**config.mk**
```make
export PLATFORM = ihp-sg13g2
export DESIGN_NAME = hc4511
export DESIGN_NICKNAME = d
export VERILOG_FILES = /design/src/rtl/hc4511.sv
export SDC_FILE = /design/constraint.sdc
export NUM_CORES = 1
export LEC_CHECK = 0
export BUFFER_PORTS_ARGS = -buffer_cell sg13g2_buf_2
export CORE_AREA = 25 25 88 91
export CTS_CLUSTER_DIAMETER = 80
export DETAILED_ROUTE_END_ITERATION = 16
export DIE_AREA = 0 0 113 116
export GPL_TIMING_DRIVEN = 0
export PLACE_DENSITY = 0.35
export SETUP_SLACK_MARGIN = 0.4
export SYNTH_ARGS = -nofsm -noshare
export SYNTH_HDL_FRONTEND = slang
export SYNTH_SLANG_ARGS = --single-unit
```
**constraint.sdc**
```tcl
create_clock -name Clk -period 0.95 [get_ports Clk]
set_input_delay 0.095 -clock Clk [delete_from_list [all_inputs] [get_ports Clk]]
set_output_delay 0.095 -clock Clk [all_outputs]
set_load 0.02 [all_outputs]
```
**src/rtl/hc4511.sv**
```systemverilog
`timescale 1ns/1ps
`default_nettype none
// +--------------------------------------------------------------------------+
// | hc4511 : CD4511-style BCD-to-seven-segment decoder/latch with lamp test, |
// |          blanking and latch enable. Define HC4511_HEX_EN for hex glyphs. |
// | Revision: 1.0                                                            |
// +--------------------------------------------------------------------------+
module hc4511 (
   input  logic       Clk,
   input  logic       Rst,
   input  logic [3:0] A,
   input  logic       LT_N,
   input  logic       BI_N,
   input  logic       LE,
   output logic [7:0] Seg
);

   logic [3:0] code_q;
   logic [3:0] w_code;
   logic [6:0] w_glyph;

   always_ff @(posedge Clk or posedge Rst) begin
      if (Rst) begin
         code_q <= 4'd0;
      end else if (!LE) begin
         code_q <= A;
      end
   end

   // Transparent while LE is low, so the scanner's digit shows without lag.
   assign w_code = LE ? code_q : A;

   always_comb begin
      w_glyph = 7'h00;
      case (w_code)
         4'd0:    w_glyph = 7'h3F;
         4'd1:    w_glyph = 7'h06;
         4'd2:    w_glyph = 7'h5B;
         4'd3:    w_glyph = 7'h4F;
         4'd4:    w_glyph = 7'h66;
         4'd5:    w_glyph = 7'h6D;
         4'd6:    w_glyph = 7'h7D;
         4'd7:    w_glyph = 7'h07;
         4'd8:    w_glyph = 7'h7F;
         4'd9:    w_glyph = 7'h6F;
`ifdef HC4511_HEX_EN
         4'd10:   w_glyph = 7'h77;
         4'd11:   w_glyph = 7'h7C;
         4'd12:   w_glyph = 7'h39;
         4'd13:   w_glyph = 7'h5E;
         4'd14:   w_glyph = 7'h79;
         4'd15:   w_glyph = 7'h71;
`else
         default: w_glyph = 7'h00;
`endif
      endcase
   end

   always_comb begin
      Seg = {1'b0, w_glyph};
      if (Rst) begin
         Seg = 8'h00;
      end else if (!LT_N) begin
         Seg = 8'hFF;
      end else if (!BI_N) begin
         Seg = 8'h00;
      end
   end

endmodule
`default_nettype wire

```
# After elaboration in Yosys (flattened, before gate mapping)
# Memory sizes are Yosys's and may differ from the RTL's.
# Index checks and enable logic that the tools add are counted.
# op_classes
n_mux,4
# op_table
op,n
two-way mux 8 bit,2
two-way mux 7 bit,1
two-way mux 4 bit,1
# totals
register_bits,4
mem_bits_ro,112
input_bits,9
out_inout_bits,8
n_memories,1
# mem_list
memory,depth,word_bits,rd,rd_ports_with_merged_regs,write_ports,line,text
(no name shown),16,7,1,0,0,35,case (w_code)

# Longest topological paths before layout
# An unclocked memory read counts as a cell.
# depth
ltp_word,5
depth_mapped,6
mapped_depth_nobuf,6

# Worst setup path after synthesis
# Ideal clock, no wire load.
# synth_timing
path_kind,register to output
startpoint,reg code_q[1]
endpoint,out Seg[6]
arrival_time_ps,764
required_time_ps,855
slack_ps,91
path_stages_with_launch,6
cell_sequence,dfrbpq_1 mux2_1 buf_4 and2_1 a21o_1 o21ai_1
# synth_between
elab_chain_cells,5
# synth_rtl
element,line,text
start: declaration,18,logic [3:0] code_q;
start signal: assignment,24,code_q <= 4'd0;
start signal: assignment,26,code_q <= A;
two-way mux 4 bit,n/a,
net w_code[1],19,logic [3:0] w_code;
memory read (16 x 7 bit),n/a,
two-way mux 7 bit,65,end else if (!BI_N) begin
two-way mux 8 bit,63,end else if (!LT_N) begin
two-way mux 8 bit,61,if (Rst) begin
end: declaration,15,output logic [7:0] Seg
# The timed path passes the listed nets, and every way through them passes these cells.

# Final worst setup path
# layout_timing
startpoint,reg code_q[2]
endpoint,out Seg[1]
# The elaborated chain is that of the path after synthesis.

==> impl_metrics.json <==
{
  "wire_per_inst_um": 24.44,
  "rows": 17,
  "maxSlewViolCount": 0,
  "placed_area_um2": 874.5,
  "diodes": 0,
  "grt_pass1_vias": 427,
  "hp-class": "primary input to asynchronous set/reset pin",
  "critical_path.most_common_cell": "a21oi_1",
  "synth-seq-cells": 4,
  "grt_pass1_wl_mm": 3.024,
  "r2r-start": "code_q[2]$_DFF_PP0_",
  "clock-sinks": 4,
  "cts_max_path_buffers": 2,
  "p_leak_nw": 183.0,
  "viasPerCell": 5.049,
  "dpl_worst_slack_ps": -223.7,
  "cp_cell_sequence": "mux2_2 -> buf_8 -> buf_16 -> buf_1 -> a21oi_1 -> a21oi_1 -> o21ai_1 -> buf_2",
  "crit_slowest_cell": "dfrbpq_1",
  "grt_use_total_pct": 2.207,
  "fin_skew_ps": 0,
  "wirelength_mm": 1.980,
  "fp.dieH_um": 116,
  "top_regs": "code_q x4",
  "dp_hpwl_mm": 1.509,
  "drv_fanout": 0,
  "synth_ff_type": "dfrbpq_1",
  "drv_cap": 0,
  "syn_inst": 49,
  "ant_nets": 0,
  "ys_types": 21,
  "core-area_um2": 4010,
  "slowest_delay_ps": 170,
  "layout_commonest_cell": "buf_2",
  "setup_viol": 7,
  "vias": 409,
  "finalHoldViolCount": 0,
  "syn_nets": 58,
  "drc": 0,
  "worst_ep_arrival_time_ps": 1030,
  "min_period_ps": 1122,
  "worstMarginPinSlew_ps": 235.1,
  "critical_path_class": "flip-flop to primary output",
  "tap_cells": 0,
  "worstSetupEndpointType": "primary output",
  "crit_required_ps": 850,
  "grt_max_degree": 9,
  "grt_antenna_before_repair": 0,
  "die_w_um": 113,
  "cts_tree": "built",
  "clk_latency_ps": 140,
  "setup-tns-final_ps": -1046,
  "path_buf_inv": 4,
  "crit_family": "buffers and inverters",
  "finalInstanceArea_um2": 1237,
  "synth_area_um2": 678.6,
  "p_total_uw": 654.9,
  "drt_pass1_iterations": 2,
  "status": "finished with violations",
  "pin_count": 17,
  "drt_iter0_markers": 23,
  "area_growth_pct": 82.35,
  "path_clk_slew_ps": 30,
  "cts_buffers": 3,
  "layoutNonFillerInstCount": 81,
  "rsz0062_at_grt": "true",
  "cts_hold_buf": 0,
  "setup.worst_path.start_class": "flip-flop",
  "ys_seq_area_share_pct": 28.88,
  "synth_top_cell_by_area": "dfrbpq_1",
  "violations": "setup timing",
  "ir_drop_mv": 1.307,
  "fin_crit_sh_pct": 118.1,
  "routabilityCongestion": 0.4956,
  "nets": 92,
  "regMostFlops": "code_q",
  "synth_warnings": 1,
  "setup_slack_ps": -172.1,
  "slew_headroom_pct": 90.62,
  "synth_area_leaders": "dfrbpq_1, mux2_1, a21oi_1, o21ai_1, a21o_1",
  "synth_top_area_share_pct": 28.88,
  "crit_start": "code_q[2]$_DFF_PP0_",
  "io_buffers": 16,
  "initial_core_util_pct": 16.92,
  "htree_levels": 1,
  "layout-drive-gt1-share_pct": 46.91,
  "max_freq_mhz": 891.2,
  "grt.overflow.total": 0,
  "clock-root-buffer": "buf_2",
  "largest_register_ffs": 4,
  "final_cell_mix": "buf_2, buf_8, buf_1, o21ai_1",
  "placed_cells": 69,
  "critical_path.max_fanout": 7,
  "syn_area_per_cell_um2": 13.85,
  "p_per_area_nw_per_um2": 529.2,
  "die_area_um2": 13110
}
==> synth_stat cells, types with 2 or more instances <==
master and instances:
or2_1 4, a21o_1 4, dfrbpq_1 4, a21oi_1 6, nor2b_1 2, buf_4 2
o21ai_1 6, nor2_1 2, nor3_1 2, inv_1 3, mux2_1 4
==> path summary, 6_finish.rpt <==
| check | slack, ps | endpoint | depth (start not counted) |
|---|---|---|---|
| setup / recovery | -170 | Seg[1] | 8 |
| hold / removal | 240 | code_q[0]$_DFF_PP0_ | 2 |
| setup reg to reg | 280 | code_q[2]$_DFF_PP0_ | 4 |
| hold reg to reg | 410 | code_q[1]$_DFF_PP0_ | 2 |
| max in group asynchronous | 690 | code_q[1]$_DFF_PP0_ | 2 |
| min in group Clk | 260 | code_q[1]$_DFF_PP0_ | 3 |
==> through the flow <==
stage          hold WS, ps  util, %
5_1_grt              253.6    30.86
4_1_cts              241.0    29.64
2_1_floorplan        280.7        -
3_3_place_gp         393.8    21.09
6_report             239.5    30.86
3_5_place_dp         391.6    21.81
==> logic make-up after synthesis <==
| group | share of synthesized area [%] |
|---|---|
| flops | 28.88 |
| mux | 10.70 |
| buf+inv | 9.626 |
| xor+xnor | 2.139 |
| compound gates | 27.81 |
| simple gates | 20.86 |
==> report_power, final <==
part           switching [mW]  internal (mW)  total [mW]
logic                   0.124          0.181       0.305
registers             0.00284          0.242       0.245
clock network          0.0429         0.0615       0.105
total                   0.169          0.485       0.655
==> cell type report <==
cell class | count | area, µm²
buffer | 3 | 61.69
inverter | 4 | 32.66
multi-input combinational | 38 | 446.3
clock buffer | 3 | 27.22
sequential | 4 | 196.0
fill | 284 | 2772
timing repair buffer | 29 | 473.6
==> per-layer routing <==
metal   part of all wire [%]  global-route usage, %  routed length, µm  up-vias
Metal1                     -                      -                  -      237
Metal2                    58                  5.661               1142      170
Metal3                    42                  3.387                833        2
Metal4                  0.20                      0                  4        0
Metal5                     0                      0                  0        -
==> repair_timing <==
item                       in CTS  in global routing
hold endpoints to repair        0                  0
setup endpoints to repair      11                 10
resized for setup              27                  5
setup buffers                   6                  3
pin swaps                       8                  6
==> worst reg2reg max path, stage by stage (launching register included) <==
cell	delay, ps
dfrbpq_1	170
mux2_2	160
buf_8	90
buf_16	70
buf_1	70
No activity file was read; power rests on OpenSTA's default activity.
